Note: the PDK is modified. The flow below ran on IHP SG13G2 with a modified .lib file, in which the cells' delays, pin capacitances and power were randomly rescaled. The results are therefore not those of the original IHP SG13G2. The other PDK files (.lef, .gds, wire RC) are unchanged.

==> config.mk <==
export PLATFORM = ihp-sg13g2
export DESIGN_NAME = ex_mem_stage
export DESIGN_NICKNAME = d
export VERILOG_FILES = /design/src/rtl/ex_mem_stage.sv
export SDC_FILE = /design/constraint.sdc
export NUM_CORES = 1
export LEC_CHECK = 0
export ABC_AREA = 1
export BUFFER_PORTS_ARGS = -buffer_cell sg13g2_buf_2
export CAP_MARGIN = 10
export CORE_UTILIZATION = 30
export DETAILED_ROUTE_END_ITERATION = 6
export LIB_FILES = /design/modified/sg13g2_stdcell_typ_1p20V_25C.lib
export PLACE_DENSITY = 0.6
export SKIP_CTS_REPAIR_TIMING = 1
export SLEW_MARGIN = 5
export SYNTH_ARGS = -nofsm -noshare
export SYNTH_HDL_FRONTEND = slang
export SYNTH_SLANG_ARGS = --single-unit
==> constraint.sdc <==
create_clock -name clk -period 1.5 [get_ports clk]
set_clock_uncertainty 0.1 [all_clocks]
set_input_delay 0.075 -clock clk [delete_from_list [all_inputs] [get_ports clk]]
set_output_delay 0.075 -clock clk [all_outputs]
set_load 0.02 [all_outputs]
==> src/rtl/ex_mem_stage.sv <==
// EX/MEM pipeline register with architectural condition-code register (Z,N,C).
// Optional CCR_SHADOW_EN adds a shadow CCR saved on interrupt and restored on RTI.
module ex_mem_stage #(
  parameter int DATA_W  = 16,
  parameter int RADDR_W = 3
) (
  input  logic               clk,
  input  logic               rst_n,
  input  logic               stall,
  input  logic               flush,
  input  logic               valid_in,
  input  logic [DATA_W-1:0]  alu_result_in,
  input  logic [DATA_W-1:0]  store_data_in,
  input  logic [2:0]         ccr_in,
  input  logic               flag_update_in,
  input  logic               setc_in,
  input  logic               clrc_in,
  input  logic [2:0]         flag_clr_in,
  input  logic [RADDR_W-1:0] rdst_in,
  input  logic               reg_write_in,
  input  logic               mem_read_in,
  input  logic               mem_write_in,
`ifdef CCR_SHADOW_EN
  input  logic               int_save_in,
  input  logic               rti_restore_in,
`endif
  output logic               valid_out,
  output logic [DATA_W-1:0]  alu_result_out,
  output logic [DATA_W-1:0]  store_data_out,
  output logic [RADDR_W-1:0] rdst_out,
  output logic               reg_write_out,
  output logic               mem_read_out,
  output logic               mem_write_out,
  output logic [2:0]         ccr_out
);

  localparam int C_BIT = 2;

  logic       accept;
  logic [2:0] ccr_next;
`ifdef CCR_SHADOW_EN
  logic [2:0] shadow;
`endif

  assign accept = valid_in & ~stall & ~flush;

  always_ff @(posedge clk) begin
    if (!rst_n) begin
      valid_out      <= 1'b0;
      alu_result_out <= '0;
      store_data_out <= '0;
      rdst_out       <= '0;
      reg_write_out  <= 1'b0;
      mem_read_out   <= 1'b0;
      mem_write_out  <= 1'b0;
    end else if (flush) begin
      valid_out      <= 1'b0;
      alu_result_out <= '0;
      store_data_out <= '0;
      rdst_out       <= '0;
      reg_write_out  <= 1'b0;
      mem_read_out   <= 1'b0;
      mem_write_out  <= 1'b0;
    end else if (!stall) begin
      valid_out      <= valid_in;
      alu_result_out <= alu_result_in;
      store_data_out <= store_data_in;
      rdst_out       <= rdst_in;
      reg_write_out  <= reg_write_in & valid_in;
      mem_read_out   <= mem_read_in  & valid_in;
      mem_write_out  <= mem_write_in & valid_in;
    end
  end

  // A taken conditional jump (any flag_clr bit) suppresses the flag update
  // and set/clear-carry entirely; only the selected bits of the current CCR clear.
  always_comb begin
    ccr_next = ccr_out;
    if (accept) begin
      if (|flag_clr_in) begin
        ccr_next = ccr_out & ~flag_clr_in;
      end else begin
        if (flag_update_in) ccr_next = ccr_in;
        if (setc_in && !clrc_in)      ccr_next[C_BIT] = 1'b1;
        else if (clrc_in && !setc_in) ccr_next[C_BIT] = 1'b0;
      end
`ifdef CCR_SHADOW_EN
      if (rti_restore_in) ccr_next = shadow;
`endif
    end
  end

  always_ff @(posedge clk) begin
    if (!rst_n) ccr_out <= '0;
    else        ccr_out <= ccr_next;
  end

`ifdef CCR_SHADOW_EN
  always_ff @(posedge clk) begin
    if (!rst_n)                                     shadow <= '0;
    else if (accept && int_save_in && !rti_restore_in) shadow <= ccr_out;
  end
`endif

endmodule
==> ihp-sg13g2_excerpts/config.mk <==
# Excerpt of ihp-sg13g2/config.mk
# A value set with ?= is a default, which the design's own settings replace.
export DONT_USE_CELLS += \
sg13g2_lgcp_1 \
sg13g2_sighold \
sg13g2_slgcp_1 \
sg13g2_dfrbp_2
export IO_PLACER_V ?= Metal2
export IO_PLACER_H ?= Metal3
export CORE_MARGIN ?= 17.5
export PLACE_DENSITY ?= 0.65
export MIN_ROUTING_LAYER    ?= Metal2
export MAX_ROUTING_LAYER    ?= Metal5
==> ihp-sg13g2_excerpts/tech.lef <==
# Excerpt of ihp-sg13g2/lef/sg13g2_tech.lef
LAYER Metal2
  TYPE ROUTING ;
  DIRECTION VERTICAL ;
  PITCH 0.48 ;
  WIDTH 0.20 ;
END Metal2
LAYER Metal3
  TYPE ROUTING ;
  DIRECTION HORIZONTAL ;
  PITCH 0.42 ;
  WIDTH 0.20 ;
END Metal3
LAYER Metal4
  TYPE ROUTING ;
  DIRECTION VERTICAL ;
  PITCH 0.48 ;
  WIDTH 0.20 ;
END Metal4
LAYER Metal5
  TYPE ROUTING ;
  DIRECTION HORIZONTAL ;
  PITCH 0.42 ;
  WIDTH 0.20 ;
END Metal5
# Excerpt of ihp-sg13g2/lef/sg13g2_stdcell.lef
SITE CoreSite
  CLASS CORE ;
  SIZE 0.48 BY 3.78 ;
END CoreSite
==> ihp-sg13g2_excerpts/setRC.tcl <==
# Excerpt of ihp-sg13g2/setRC.tcl
# kohm/um and pF/um, for estimates until the routed wires are extracted.
set_layer_rc -layer Metal2 -resistance 2.53519E-03 -capacitance 1.69121E-04
set_layer_rc -layer Metal3 -resistance 1.54329E-03 -capacitance 1.82832E-04
set_layer_rc -layer Metal4 -resistance 6.31424E-04 -capacitance 1.66454E-04
set_layer_rc -layer Metal5 -resistance 6.84051E-04 -capacitance 8.57431E-05
set_wire_rc -signal -resistance 2.07259E-03 -capacitance 1.73072E-04
set_wire_rc -clock -resistance 2.48603E-03 -capacitance 1.44812E-04
==> ihp-sg13g2_excerpts/modified/cells.lib <==
/* modified .lib (not the original values) */
/* An excerpt, not the whole library; the values are the modified ones that the flow read. Cells:
   for some kinds of gate, the type with the most instances after synthesis (run 1). It also covers
   part of the worst setup path after layout (run 1). Some of that path's arcs have their delay
   table, with only the index points near the path's slews and loads. Of an arc's conditions, only
   those that set its delay on the path are kept. Further tables are examples, with their first few
   index points only. Other cells, attributes and tables are omitted. */
/* /design/modified/sg13g2_stdcell_typ_1p20V_25C.lib (modified) */
library (sg13g2_stdcell_typ_1p20V_25C) {
  delay_model : table_lookup;
  capacitive_load_unit (1,pf);
  leakage_power_unit : "1pW";
  time_unit : "1ns";
  voltage_unit : "1V";
  nom_voltage : 1.2;
  power_lut_template (POWER_7x7ds1) {
    variable_1 : input_transition_time;
    variable_2 : total_output_net_capacitance;
  }
  lu_table_template (TIMING_DELAY_7x7ds1) {
    variable_1 : input_net_transition;
    variable_2 : total_output_net_capacitance;
  }
  power_lut_template (passive_POWER_7x1ds1) {
    variable_1 : input_transition_time;
  }
  cell (sg13g2_a21oi_1) {
    area : 9.072;
    cell_leakage_power : 97.3055;
    pin (Y) {
      direction : "output";
      function : "!((A1*A2)+B1)";
      internal_power () {
        related_pin : "B1";
        rise_power (POWER_7x7ds1) {
          index_1 ("0.0186, 0.0966");
          index_2 ("0.001, 0.0234, 0.039");
          values ( \
            "0.00370403, 0.00444306, 0.00437489", \
            "0.00360585, 0.00403202, 0.00411135" \
          );
        }
      }
    }
    pin (A1) {
      direction : "input";
      capacitance : 0.00421949;
    }
    pin (A2) {
      direction : "input";
      capacitance : 0.00426929;
    }
    pin (B1) {
      direction : "input";
      capacitance : 0.00402961;
    }
  }
  cell (sg13g2_a21oi_2) {
    area : 14.5152;
    pin (Y) {
      direction : "output";
      function : "!((A1*A2)+B1)";
      timing () {
        related_pin : "B1";
        timing_sense : negative_unate;
        timing_type : combinational;
        when : "(A1 * !A2)";
        cell_rise (TIMING_DELAY_7x7ds1) {
          index_1 ("0.0966, 0.174, 0.3294");
          index_2 ("0.001, 0.0468, 0.078");
          values ( \
            "0.0502013, 0.16145, 0.230433", \
            "0.0616884, 0.187215, 0.256999", \
            "0.0773118, 0.232475, 0.30877" \
          );
        }
      }
    }
    pin (A1) {
      direction : "input";
      capacitance : 0.00813826;
    }
    pin (A2) {
      direction : "input";
      capacitance : 0.00851239;
    }
    pin (B1) {
      direction : "input";
      capacitance : 0.00789615;
    }
  }
  cell (sg13g2_buf_1) {
    area : 7.2576;
    cell_leakage_power : 97.079;
    pin (X) {
      direction : "output";
      function : "A";
    }
    pin (A) {
      direction : "input";
      capacitance : 0.00215022;
    }
  }
  cell (sg13g2_buf_2) {
    area : 9.072;
    pin (X) {
      direction : "output";
      function : "A";
      timing () {
        related_pin : "A";
        timing_sense : positive_unate;
        timing_type : combinational;
        cell_rise (TIMING_DELAY_7x7ds1) {
          index_1 ("0.0186, 0.0966");
          index_2 ("0.001, 0.0468, 0.078");
          values ( \
            "0.0538256, 0.121154, 0.163168", \
            "0.0897681, 0.158134, 0.200102" \
          );
        }
      }
    }
    pin (A) {
      direction : "input";
      capacitance : 0.0024883;
    }
  }
  cell (sg13g2_dfrbpq_1) {
    area : 48.9888;
    cell_leakage_power : 566.673;
    pin (Q) {
      direction : "output";
      function : "IQ";
      timing () {
        related_pin : "CLK";
        timing_sense : non_unate;
        timing_type : rising_edge;
        cell_rise (TIMING_DELAY_7x7ds1) {
          index_1 ("0.0186, 0.0966, 0.174");
          index_2 ("0.001, 0.0234, 0.039");
          values ( \
            "0.165691, 0.234849, 0.280764", \
            "0.205516, 0.275284, 0.321322", \
            "0.232725, 0.302365, 0.348391" \
          );
        }
      }
    }
    pin (CLK) {
      direction : "input";
      capacitance : 0.0026035;
      internal_power () {
        rise_power (passive_POWER_7x1ds1) {
          index_1 ("0.0186, 0.0966");
          values ( \
            "0.0121515, 0.0117266" \
          );
        }
      }
    }
    pin (D) {
      direction : "input";
      capacitance : 0.00133444;
    }
    pin (RESET_B) {
      direction : "input";
      capacitance : 0.00478146;
    }
    ff (IQ,IQN) {
      clear : "RESET_B'";
      clocked_on : "CLK";
      next_state : "D";
    }
  }
  cell (sg13g2_inv_1) {
    area : 5.4432;
    cell_leakage_power : 65.5233;
    pin (Y) {
      direction : "output";
      function : "!(A)";
      timing () {
        related_pin : "A";
        timing_sense : negative_unate;
        timing_type : combinational;
        cell_fall (TIMING_DELAY_7x7ds1) {
          index_1 ("0.0186, 0.0966, 0.174");
          index_2 ("0.001, 0.0234");
          values ( \
            "0.0210768, 0.0764771", \
            "0.0420653, 0.124921", \
            "0.0534312, 0.161009" \
          );
        }
      }
    }
    pin (A) {
      direction : "input";
      capacitance : 0.00401443;
    }
  }
  cell (sg13g2_nand2_1) {
    area : 7.2576;
    cell_leakage_power : 99.1196;
    pin (Y) {
      direction : "output";
      function : "!(A*B)";
      internal_power () {
        related_pin : "B";
        rise_power (POWER_7x7ds1) {
          index_1 ("0.0186, 0.0966, 0.174");
          index_2 ("0.001, 0.0234");
          values ( \
            "0.00255114, 0.0027441", \
            "0.00235163, 0.00256606", \
            "0.00250378, 0.00248541" \
          );
        }
      }
    }
    pin (A) {
      direction : "input";
      capacitance : 0.00274163;
    }
    pin (B) {
      direction : "input";
      capacitance : 0.00282921;
    }
  }
  cell (sg13g2_nand2_2) {
    area : 10.8864;
    pin (Y) {
      direction : "output";
      function : "!(A*B)";
      timing () {
        related_pin : "A";
        timing_sense : negative_unate;
        timing_type : combinational;
        cell_fall (TIMING_DELAY_7x7ds1) {
          index_1 ("0.0186, 0.0966, 0.174, 0.3294");
          index_2 ("0.001, 0.0468");
          values ( \
            "0.0369195, 0.170888", \
            "0.0647234, 0.225947", \
            "0.080411, 0.273771", \
            "0.101526, 0.349015" \
          );
        }
      }
    }
    pin (A) {
      direction : "input";
      capacitance : 0.00531204;
    }
    pin (B) {
      direction : "input";
      capacitance : 0.00542747;
    }
  }
  cell (sg13g2_nor2_1) {
    area : 7.2576;
    cell_leakage_power : 75.4604;
    pin (Y) {
      direction : "output";
      function : "!(A+B)";
    }
    pin (A) {
      direction : "input";
      capacitance : 0.00419614;
    }
    pin (B) {
      direction : "input";
      capacitance : 0.0040283;
    }
  }
  cell (sg13g2_nor2_2) {
    area : 10.8864;
    pin (Y) {
      direction : "output";
      function : "!(A+B)";
      timing () {
        related_pin : "B";
        timing_sense : negative_unate;
        timing_type : combinational;
        cell_rise (TIMING_DELAY_7x7ds1) {
          index_1 ("0.0186, 0.0966");
          index_2 ("0.0234, 0.039");
          values ( \
            "0.0893855, 0.130477", \
            "0.119918, 0.161933" \
          );
        }
      }
    }
    pin (A) {
      direction : "input";
      capacitance : 0.00800858;
    }
    pin (B) {
      direction : "input";
      capacitance : 0.00773396;
    }
  }
  cell (sg13g2_tiehi) {
    area : 7.2576;
    cell_leakage_power : 69.6793;
    pin (L_HI) {
      direction : "output";
      function : "1";
    }
  }
  cell (sg13g2_xnor2_1) {
    area : 14.5152;
    cell_leakage_power : 329.156;
    pin (Y) {
      direction : "output";
      function : "!(A^B)";
      timing () {
        related_pin : "A";
        timing_sense : non_unate;
        timing_type : combinational;
        cell_rise (TIMING_DELAY_7x7ds1) {
          index_1 ("0.0186, 0.0966, 0.174");
          index_2 ("0.001, 0.0234");
          values ( \
            "0.0462367, 0.158453", \
            "0.0696471, 0.185796", \
            "0.0841901, 0.209412" \
          );
        }
      }
    }
    pin (A) {
      direction : "input";
      capacitance : 0.00590288;
    }
    pin (B) {
      direction : "input";
      capacitance : 0.00534273;
    }
  }
}
# results with the modified .lib
# Word level (Yosys, flattened, before mapping)

Index checks and enable logic that the tools add are counted.

Bits of input ports: 52
Output and inout bits: 42
Latch bits: 0
Bits in registers: 42
Logic and storage cells: 33
Memories: 0
Bits in writable memories: 0
Memory bits (read-only): 0

Order comparisons: 0
Mux-type cells: 4
Reduce and logical (&&, ||, !) cells: 10
Equal/unequal tests: 0
$mul: 0
Bitwise gates (word level): 10
Shift operators: 0
$add $sub $neg: 0
Div/mod/pow operators: 0

Operators with widths:

| kind                | number |
|---|---|
| 3-bit 2-to-1 mux    | 2 |
| 1-bit bitwise AND   | 5 |
| 2-bit AND reduction | 2 |
| 4-bit nonzero test  | 1 |
| 3-bit bitwise AND   | 1 |
| 1-bit NOT           | 3 |
| 3-bit NOT           | 1 |
| 3-bit OR reduction  | 1 |
| 1-bit logical AND   | 2 |
| 1-bit zero test     | 2 |
| 1-bit 2-to-1 mux    | 2 |
| 2-bit nonzero test  | 1 |
| 2-bit OR reduction  | 1 |

# Depth between registers and ports, before layout

Gate-level depths: netlist (run 1).

Depth in word-level cells: 5
Mapped depth: 7
Depth with buffers taken out: 7

# Worst setup path before layout (run 1)

Ideal clock, no wire load.

Kind: input port to flip-flop
From: in stall
To: reg ccr_out[1]
Data required time: 1.273 ns
Cell stages on the path: 6
Setup time: 0.127 ns
Path buffers: 1
Arrival: 0.604 ns
Setup slack: 0.670 ns
Cells stage by stage: buf_8 nor2_2 nand2_2 a21oi_2 nand3_1 a21oi_1

Cells in the longest elaborated chain, start to end: 4

RTL lines:

| element                              | line | text |
|---|---|---|
| start: declaration                   | 9    | `input logic stall,` |
| 1-bit NOT                            | 45   | `assign accept = valid_in & ~stall & ~flush;` |
| 1-bit bitwise AND (2 in a row)       | 45   |  |
| 2-bit AND reduction (no source line) | n/a  |  |
| end signal: assignment               | 95   | `else ccr_out <= ccr_next;` |
| end: declaration                     | 34   | `output logic [2:0] ccr_out` |

No other way between the ends.
A chain may end at the register's enable or synchronous reset.

# Worst setup path in the final report (run 1)

From: in valid_in
To: reg ccr_out[1]

Cells in the longest elaborated chain, start to end: 3

RTL lines:

| element                              | line | text |
|---|---|---|
| start: declaration                   | 11   | `input logic valid_in,` |
| 1-bit bitwise AND (2 in a row)       | 45   |  |
| 2-bit AND reduction (no source line) | n/a  |  |

No other way between the ends.

# The excerpt's cells in the synthesized netlist (run 1)

Instances and area:

| library cell                 | number | area (µm²) |
|---|---|---|
| nand2_1                      | 73     | 529.8 |
| dfrbpq_1                     | 42     | 2,057.5 |
| a21oi_1                      | 42     | 381.0 |
| inv_1                        | 12     | 65.3 |
| buf_1                        | 9      | 65.3 |
| nor2_1                       | 9      | 65.3 |
| buf_2                        | 2      | 18.1 |
| a21oi_2                      | 1      | 14.5 |
| xnor2_1                      | 1      | 14.5 |
| nand2_2                      | 1      | 10.9 |
| nor2_2                       | 1      | 10.9 |
| tiehi                        | 1      | 7.3 |
| types not in the excerpt (7) | 13     | 145.0 |
| all cells                    | 207    | 3,385.6 |

# Worst setup path after layout (run 1), arc by arc

Loads are pin plus wire capacitance. Wire resistance can move a delay away from a plain table lookup.

Kind: input port to flip-flop
Input arrival: 0.0750 ns

Arcs:

| library cell  | timing arc | edges        | input wire delay (ns) | input slew (ns) | output load (pF) | cell delay (ns) | output arrival (ns) |
|---|---|---|---|---|---|---|---|
| buf_2         | A to X     | rise to rise | 0.0001                | 0.0001          | 0.0064           | 0.0532          | 0.1283 |
| inv_1         | A to Y     | rise to fall | 0.0001                | 0.0230          | 0.0084           | 0.0409          | 0.1693 |
| nor2_2        | B to Y     | fall to rise | 0.0001                | 0.0336          | 0.0377           | 0.1323          | 0.3016 |
| nand2_2       | A to Y     | rise to fall | 0.0014                | 0.1516          | 0.0146           | 0.1303          | 0.4334 |
| a21oi_2       | B1 to Y    | fall to rise | 0.0002                | 0.0981          | 0.0296           | 0.1200          | 0.5535 |
| nand3_1       | A to Y     | rise to fall | 0.0002                | 0.1138          | 0.0052           | 0.1346          | 0.6882 |
| a21oi_1       | A1 to Y    | fall to rise | 0.0000                | 0.1056          | 0.0026           | 0.0642          | 0.7524 |
| dlygate4sd3_1 | A to X     | rise to rise | 0.0000                | 0.0411          | 0.0026           | 0.3480          | 1.1004 |

Arrival: 1.1004 ns
Data required time: 1.4964 ns
Setup slack: 0.3960 ns

# results with the modified .lib
==> results of run 1 <==
[cells by family (layout without fill, tap and decap cells)]
kind of cell	after synthesis	count (layout)
DFF	42	42
buffers and inverters	24	180
AOI/OAI and AO/OA	46	46
xor gates and xnor gates	1	1
other	1	42
and+or+nand+nor	93	93
[sequential cells by signal, indices dropped and copies added (netlist names)]
name / count
ccr_out: 3
store_data_out: 16
reg_write_out: 1
rdst_out: 3
valid_out: 1
mem_read_out: 1
alu_result_out: 16
mem_write_out: 1
[layer usage]
metal	up-vias	routed length, µm
Metal1	1044	-
Metal2	806	4674
Metal3	8	3668
Metal4	0	50
Metal5	-	0
[metrics by stage]
stage	setup WS, ps	hold WS [ps]	total power, mW
2_1_floorplan	669.6	87.46	1.850
3_3_place_gp	474.0	155.5	1.969
3_5_place_dp	438.1	157.0	1.972
4_1_cts	655.2	-83.23	2.675
5_1_grt	325.4	2.606	2.841
6_report	396.0	-3.542	2.747
[cell usage in the layout (no fill, tap or decap)]
cell type,count
sg13g2_a21oi_1,42
sg13g2_dlygate4sd3_1,42
sg13g2_a21oi_2,1
sg13g2_nor3_1,3
sg13g2_a22oi_1,3
sg13g2_nor2b_1,3
sg13g2_nand2_1,73
sg13g2_nand2_2,1
sg13g2_buf_4,10
sg13g2_nor2_1,9
sg13g2_inv_1,12
sg13g2_buf_2,101
sg13g2_nor3_2,1
sg13g2_tiehi,42
sg13g2_xnor2_1,1
sg13g2_buf_1,15
sg13g2_nand2b_1,1
sg13g2_dfrbpq_1,42
sg13g2_nor2_2,1
sg13g2_nand3_1,1
[worst paths after layout]
kind	to	slack, ps	cells past startpoint
worst max register to register	ccr_out[1]	540	5
worst max-delay path	ccr_out[1]	400	8
worst min-delay path	valid_out	-4	4
worst min register to register	valid_out	220	2
[final cells by class]
cell class	instances	area [µm²]	share of cell area
sequential	42	2058	0.3788
timing repair buffer	153	1671	0.3076
multi-input combinational	140	1149	0.2114
tie	42	304.8	0.05611
clock buffer	15	185.1	0.03407
inverter	12	65.32	0.01202
[critical path: cells and delay by family]
| family | cells | cell delay (ps) |
|---|---|---|
| AOI/OAI and AO/OA | 2 | 180 |
| buffers and inverters | 3 | 440 |
| and+or+nand+nor | 3 | 390 |
[power breakdown]
part	total (mW)	internal (mW)	switching (mW)
Sequential	1.72	1.71	0.0103
Combinational	0.328	0.205	0.123
Clock	0.703	0.447	0.255
==> reports/results.md, run 1 <==
• Peak VDD IR: 0.006849 V
• Num CTS Buffers: 9
• final standard cell area without fillers: 5432 µm²
• count of state elements after synthesis: 42
• Top FF cell, synth: sg13g2_dfrbpq_1
• CTS tree: done
• post-route fraction of the period consumed by the critical path: 0.7360
• Initial Utilization: 0.3141
• portion of netlist area occupied by mux cells: 0
• Critical Path Start Type: input port
• die area: 19950 µm²
• post-synthesis sequential area ratio: 0.6077
• failing checks: negative hold slack
• core region area: 10780 µm²
• nets: 452
• Metal4 usage: 0
• maximum number of pins on one net before global-route repair: 9
• count of unresolved DRC violations after routing: 0
• residual overflow from global routing: 0
• detailed-route via count: 1858
• distinct cell type count of the synthesized netlist: 19
• # rows: 27
• Period minus WS final: 1104 ps
• worst hold margin: -3.542 ps
• Metal3 usage: 0.09065
• status: finished with violations
• max_slew headroom: 0.9203
• Yosys warnings: 1
• Clock Latency Late Sink: 220 ps
• cell accounting for the most synthesized area: sg13g2_dfrbpq_1
• synthesized area per cell: 16.36 µm²
• Crit Path Max Fanout: 6
• Critical Path, Cell by Cell: buf_2, inv_1, nor2_2, nand2_2, a21oi_2, nand3_1, a21oi_1, dlygate4sd3_1
• tap cell count: 0
• setup TNS: 0 ps
• cell types occupying the most area after synthesis: sg13g2_dfrbpq_1 61%, sg13g2_nand2_1 16%, sg13g2_a21oi_1 11%
• Area growth, synth to finish: 60.45%
• number of design-rule violations left by the first detailed-router iteration: 95
• final setup vio count: 0
• gr usage total: 0.05433
• via density per instance: 4.599
• area share of the largest cell type after synthesis: 0.6077
• fin cells: 404
• instance area after placement: 4561 µm²
• most instantiated library cell after synthesis: sg13g2_nand2_1
• I/O pin count: 94
• cell with the biggest individual delay on the critical path: sg13g2_dlygate4sd3_1
• Hold/Removal Path Class: in -> reg
• dominant combinational cell family by area after synthesis: simple AND/OR/NAND/NOR gates
• achievable frequency: 905.8 MHz
• number of filler instances in the final layout: 655
• synthesized area: 3386 µm²
• number of global-route vias before repair: 1872
• die boundary width: 141.2 µm
• max-slew violation count: 0
• share of the synthesized area in compound gates (AO/OA/AOI/OAI): 0.1264
• post-synthesis share of cell area spent on and, or, nand and nor gates: 0.2085
• longest individual stage delay on the worst path: 350 ps
• count of nets left with antenna violations after detail routing: 0
• hold_sp: stall
• TritonCTS sink count: 42
• post-detailed-placement half-perimeter wirelength: 6271 µm
• number of max-fanout violations in the final report: 0
• Critical Path Start: valid_in
• fraction of final layout cells sized beyond drive strength 1: 0.2847
• first-pass GRT wire length: 11760 µm
• maximum level of the CTS H-tree: 3
• xor/xnor cell area share of the yosys netlist: 0.004287
• antenna violations before repair: 0
• Synth Instances: 207
• layer carrying the most global-route usage: Metal2
• commonest cells in the synthesized netlist: 73 x sg13g2_nand2_1, 42 x sg13g2_a21oi_1, 42 x sg13g2_dfrbpq_1
• Critical R2R Launch: ccr_out[1]
• type of the worst setup path: in -> reg
• clock-pin slew on the worst setup and hold paths: 40 ps
• power per cell area: 505.7 nW/µm²
• diode insertion count for antenna repair: 0
• critical path data arrival time: 1100 ps
• Final Hold Vio Count: 1
• count of port buffers added during placement: 93
• final core utilization: 0.5040
• RSZ-0062 raised after global routing: no
• worst-case clock buffer depth: 2
• routability cong.: 0.5145
• Setup crit end kind: register
• required time reported for the critical path endpoint: 1500 ps
• number of iterations in the first detailed-routing pass: 4
• chip height: 141.2 µm
• actual slew at the worst max-slew pin: 199.9 ps
• Metal2 Track Usage GR: 0.1311
• maximum capacitance violations: 0
• clk root buf: sg13g2_buf_4
• Static Leakage: 416.2 nW
• DRT Wirelength: 8393 µm
• dpl cells: 347
• mean routed wirelength per cell: 20.77 µm
Power figures use the tool's default switching activity.
==> inputs of run 2 (changes only) <==
Clock period 1.5 ns to 1.1 ns, I/O delays scaled along.
# results with the modified .lib
==> run 2 against run 1 <==
Effect of this change: the run now ends clean; sequential cell count is the same; routed wire length fell by 0.97%; clock-buffer cell count stayed put; die area stayed put; largest power group unchanged.
==> reports/results.md, run 2 (same netlist as run 1, synthesis figures left out) <==
• longest individual stage delay on the worst path: 400 ps
• Metal4 Wirelength: 49 µm
• Final Hold Vio Count: 0
• status: complete, no violations
• post-detailed-placement half-perimeter wirelength: 6263 µm
• type of the worst setup path: in -> reg
• chip height: 141.2 µm
• most frequent standard cell in the layout excluding fill and tap cells: sg13g2_buf_2
• final setup vio count: 0
• routability cong.: 0.5141
• Initial Utilization: 0.3141
• max-slew violation count: 0
• antenna violations before repair: 0
• DRT Wirelength: 8312 µm
• buffers and inverters on the worst path: 3
• maximum number of pins on one net before global-route repair: 9
• residual overflow from global routing: 0
• via density per instance: 4.463
• instance area after placement: 4607 µm²
• number of design-rule violations left by the first detailed-router iteration: 66
• count of port buffers added during placement: 93
• max_slew headroom: 0.9219
• die boundary width: 141.2 µm
• critical path data arrival time: 1010 ps
• die area: 19950 µm²
• number of max-fanout violations in the final report: 0
• Setup crit end kind: register
• mean routed wirelength per cell: 20.37 µm
• clock-pin slew on the worst setup and hold paths: 40 ps
• top library cells by usage in the layout, fill and taps aside: 101 x sg13g2_buf_2, 73 x sg13g2_nand2_1
• number of global-route vias before repair: 1829
• total Metal3 wirelength after detailed routing: 3636 µm
• Hold/Removal Path Class: in -> reg
• diode insertion count for antenna repair: 0
• TritonCTS sink count: 42
• fraction of final layout cells sized beyond drive strength 1: 0.2843
• maximum level of the CTS H-tree: 3
• Critical Path Stages: 8
• post-route fraction of the period consumed by the critical path: 0.9295
• pre-CTS setup slack: 170.0 ps
• maximum capacitance violations: 0
• gr usage total: 0.05295
• number of filler instances in the final layout: 651
• # rows: 27
• count of nets left with antenna violations after detail routing: 0
• Top delay family on crit path: buffers and inverters
• cell with the biggest individual delay on the critical path: sg13g2_dlygate4sd3_1
• Critical Path, Cell by Cell: buf_2, inv_1, nor2_2, nand2_2, a21oi_2, nand3_1, dlygate4sd3_1, a21oi_1
• final standard cell area without fillers: 5478 µm²
• nets: 456
• dpl cells: 351
• worst-case clock buffer depth: 2
• tap cell count: 0
• I/O pin count: 94
• required time reported for the critical path endpoint: 1090 ps
• power per cell area: 683.9 nW/µm²
• actual slew at the worst max-slew pin: 195.9 ps
• Critical Path Start Type: input port
• CTS tree: done
• first-pass GRT wire length: 11350 µm
• RSZ-0062 raised after global routing: no
• Static Leakage: 414.7 nW
• core region area: 10780 µm²
• Num CTS Buffers: 9
• Peak VDD IR: 0.01013 V
• achievable frequency: 978.0 MHz
• worst setup margin: 77.50 ps
• Crit Path Max Fanout: 6
• Clock Latency Late Sink: 210 ps
• count of unresolved DRC violations after routing: 0
• detailed-route via count: 1821
• Area growth, synth to finish: 61.79%
• worst hold margin: 13.41 ps
• worst hold stages: 4
• clk root buf: sg13g2_buf_4
• Period minus WS final: 1023 ps
• fin cells: 408
• Worst R2R Path Depth: 4
• number of iterations in the first detailed-routing pass: 4
• biggest regs: alu_result_out: 16 flops, store_data_out: 16 flops
• routed length on Metal2: 4626 µm
• setup TNS: 0 ps
[run 2: cell count changes in the layout (fill, tap and decap cells not counted), sizes merged]
| cell | change |
|---|---|
| buf | +4 |
[run 2: cell type report]
cell class	count	area, µm²	area share
Multi-Input combinational cell	140	1149	0.2097
Inverter	12	65.32	0.01192
Sequential cell	42	2058	0.3756
Timing Repair Buffer	157	1716	0.3133
Tie cell	42	304.8	0.05565
Clock buffer	15	185.1	0.03379
[run 2: worst paths after layout]
check / startpoint / slack (ps) / end
worst min register to register: ccr_out[0] / 200 / ccr_out[0]
worst max register to register: ccr_out[2] / 420 / ccr_out[2]
worst min-delay path: flag_clr_in[2] / 10 / ccr_out[0]
worst max-delay path: valid_in / 80 / ccr_out[1]
[run 2: metrics by stage]
| stage | util | total power [mW] |
|---|---|---|
| after global placement | 0.4274 | 2.693 |
| after global routing | 0.5082 | 3.888 |
| after detailed placement | 0.4274 | 2.696 |
| after floorplan | - | 2.522 |
| final | 0.5082 | 3.746 |
| after CTS | 0.4446 | 3.657 |
[run 2: routing by layer]
metal   vias to the layer above  track usage  share of wire
Metal5                        -            0              0
Metal4                        0            0         0.0059
Metal3                        9      0.08958           0.44
Metal2                      753       0.1262           0.56
Metal1                     1059            -              -
[run 2: where the power goes]
group          internal [mW]  switching [mW]
Combinational          0.288           0.169
Sequential              2.33          0.0145
Clock                  0.610           0.337
Total                   3.23           0.520
[run 2: worst reg2reg max path, delay by kind of cell (launching register included)]
| kind | cells | stage delay, ps |
|---|---|---|
| flops | 1 | 220 |
| compound gates | 2 | 120 |
| simple gates | 2 | 110 |
==> inputs of run 3 (changes only) <==
Settings changed: SETUP_SLACK_MARGIN set to 0.4.
# results with the modified .lib
==> run 3 against run 2 <==
Effect of this change: critical endpoint is now ccr_out[2]; sequential share of layout area shrank 3.0 points; clock power grew 0.8%; critical path type is now reg -> reg; via count grew 4.6%; worst hold slack lost 72 ps; the run now ends with negative hold slack unresolved.
==> reports/results.md, run 3 (same netlist as run 1, synthesis figures left out) <==
• status: finished with violations
• failing checks: negative hold slack
• number of filler instances in the final layout: 609
• final total power: 3.883 mW
• post-route fraction of the period consumed by the critical path: 0.6439
• critical path data arrival time: 680 ps
• max_slew headroom: 0.9226
• CTS tree: done
• diode insertion count for antenna repair: 0
• RSZ-0062 raised after global routing: yes
• I/O pin count: 94
• TritonCTS sink count: 42
• reg-to-reg critical path endpoint: ccr_out[2]
• Static Leakage: 385.6 nW
• clk root buf: sg13g2_buf_4
• count of unresolved DRC violations after routing: 0
• maximum level of the CTS H-tree: 3
• final core utilization: 0.5726
• first-pass GRT wire length: 11620 µm
• longest individual stage delay on the worst path: 220 ps
• number of iterations in the first detailed-routing pass: 4
• fraction of final layout cells sized beyond drive strength 1: 0.3971
• detailed-route via count: 1904
• cell with the biggest individual delay on the critical path: sg13g2_dfrbpq_2
• chip height: 141.2 µm
• post-detailed-placement half-perimeter wirelength: 6255 µm
• area taken by multi-input logic gates: 1149 µm²
• Period minus WS final: 708.3 ps
• via density per instance: 4.667
• maximum capacitance violations: 0
• power per cell area: 629.2 nW/µm²
• core region area: 10780 µm²
• required time reported for the critical path endpoint: 1070 ps
• Final Hold Vio Count: 3
• count of port buffers added during placement: 93
• setup TNS: 0 ps
• Peak VDD IR: 0.006336 V
• Num CTS Buffers: 9
• DRT Wirelength: 8958 µm
• worst hold margin: -58.99 ps
• Hold/Removal Path Class: in -> reg
• most prevalent standard cell on the critical path: sg13g2_a21oi_1
• actual slew at the worst max-slew pin: 194.0 ps
• Worst R2R Path Depth: 4
• count of nets left with antenna violations after detail routing: 0
• dpl cells: 346
• Seq. cell area: 2130 µm²
• top library cells by usage in the layout, fill and taps aside: 73 x sg13g2_nand2_1, 64 x sg13g2_buf_2, 43 x sg13g2_buf_8
• Crit Path Max Fanout: 3
• tap cell count: 0
• maximum number of pins on one net before global-route repair: 9
• worst hold stages: 3
• fin cells: 408
• worst-case clock buffer depth: 2
• Critical Path Start: ccr_out[2]
• clock-pin slew on the worst setup and hold paths: 40 ps
• residual overflow from global routing: 0
• number of global-route vias before repair: 1820
• Clock Latency Late Sink: 210 ps
• final setup vio count: 0
• antenna violations before repair: 0
• biggest regs: alu_result_out: 16 flops, store_data_out: 16 flops
• Critical Path Start Type: register
• most frequent standard cell in the layout excluding fill and tap cells: sg13g2_nand2_1
• Setup crit end kind: register
• number of design-rule violations left by the first detailed-router iteration: 71
• capture point of the critical path: ccr_out[2]
• Critical Path, Cell by Cell: a21oi_1, a21oi_1, nor2_1, nor3_1
• Initial Utilization: 0.3141
• nets: 456
• routability cong.: 0.5111
• die boundary width: 141.2 µm
• type of the worst setup path: reg -> reg
• mean routed wirelength per cell: 21.96 µm
• max-slew violation count: 0
• worst-case register-to-register setup slack: 390 ps
• die area: 19950 µm²
• # rows: 27
• number of max-fanout violations in the final report: 0
• achievable frequency: 1412 MHz
• Critical R2R Launch: ccr_out[2]
• gr usage total: 0.05311
• Area growth, synth to finish: 82.26%
## run 3: cell types whose count changed in the layout (fill, tap and decap cells not counted)
cell             delta
sg13g2_buf_1        -5
sg13g2_buf_2       -37
sg13g2_buf_8       +42
sg13g2_dfrbpq_1    -40
sg13g2_dfrbpq_2    +40
sg13g2_inv_1        -1
sg13g2_inv_2        +1
## run 3: worst min path at each step
stage,startpoint,slack (ps),to
detailed placement,alu_result_in[12],140,alu_result_out[12]
CTS,alu_result_in[7],-90,alu_result_out[7]
global placement,store_data_in[2],130,store_data_out[2]
finish,rst_n,-60,ccr_out[1]
global route,rst_n,-50,ccr_out[1]
floorplan,mem_read_in,70,mem_read_out
## run 3: layer usage
| metal | vias up | GRT usage | wire, µm |
|---|---|---|---|
| Metal1 | 1055 | - | - |
| Metal2 | 833 | 0.1348 | 5396 |
| Metal3 | 16 | 0.08351 | 3484 |
| Metal4 | 0 | 0 | 77 |
| Metal5 | - | 0 | 0 |
## run 3: final cells by class
type                    instances  area share
clock buffers                  15     0.02999
inverters                      12     0.01088
multi-input cells             140      0.1861
flip-flops and latches         42      0.3452
tie cells                      42     0.04940
repair buffers                157      0.3784
## run 3: report_power, final
| part | internal (mW) | switching [mW] |
|---|---|---|
| sequential | 2.35 | 0.0233 |
| clock | 0.610 | 0.345 |
| combinational | 0.383 | 0.175 |
## run 3: per-stage QoR
step | setup WS, ps | instance area (µm²)
6_report | 391.7 | 6171
5_1_grt | 358.3 | 6171
4_1_cts | 384.0 | 4774
3_5_place_dp | 157.6 | 4589
3_3_place_gp | 188.1 | 4589
2_1_floorplan | 293.5 | 3720
## run 3: critical path, delay by kind of cell (launching register included)
kind | cells | cell delay [ps]
AOI/OAI and AO/OA | 2 | 120
DFF | 1 | 220
and+or+nand+nor | 2 | 130
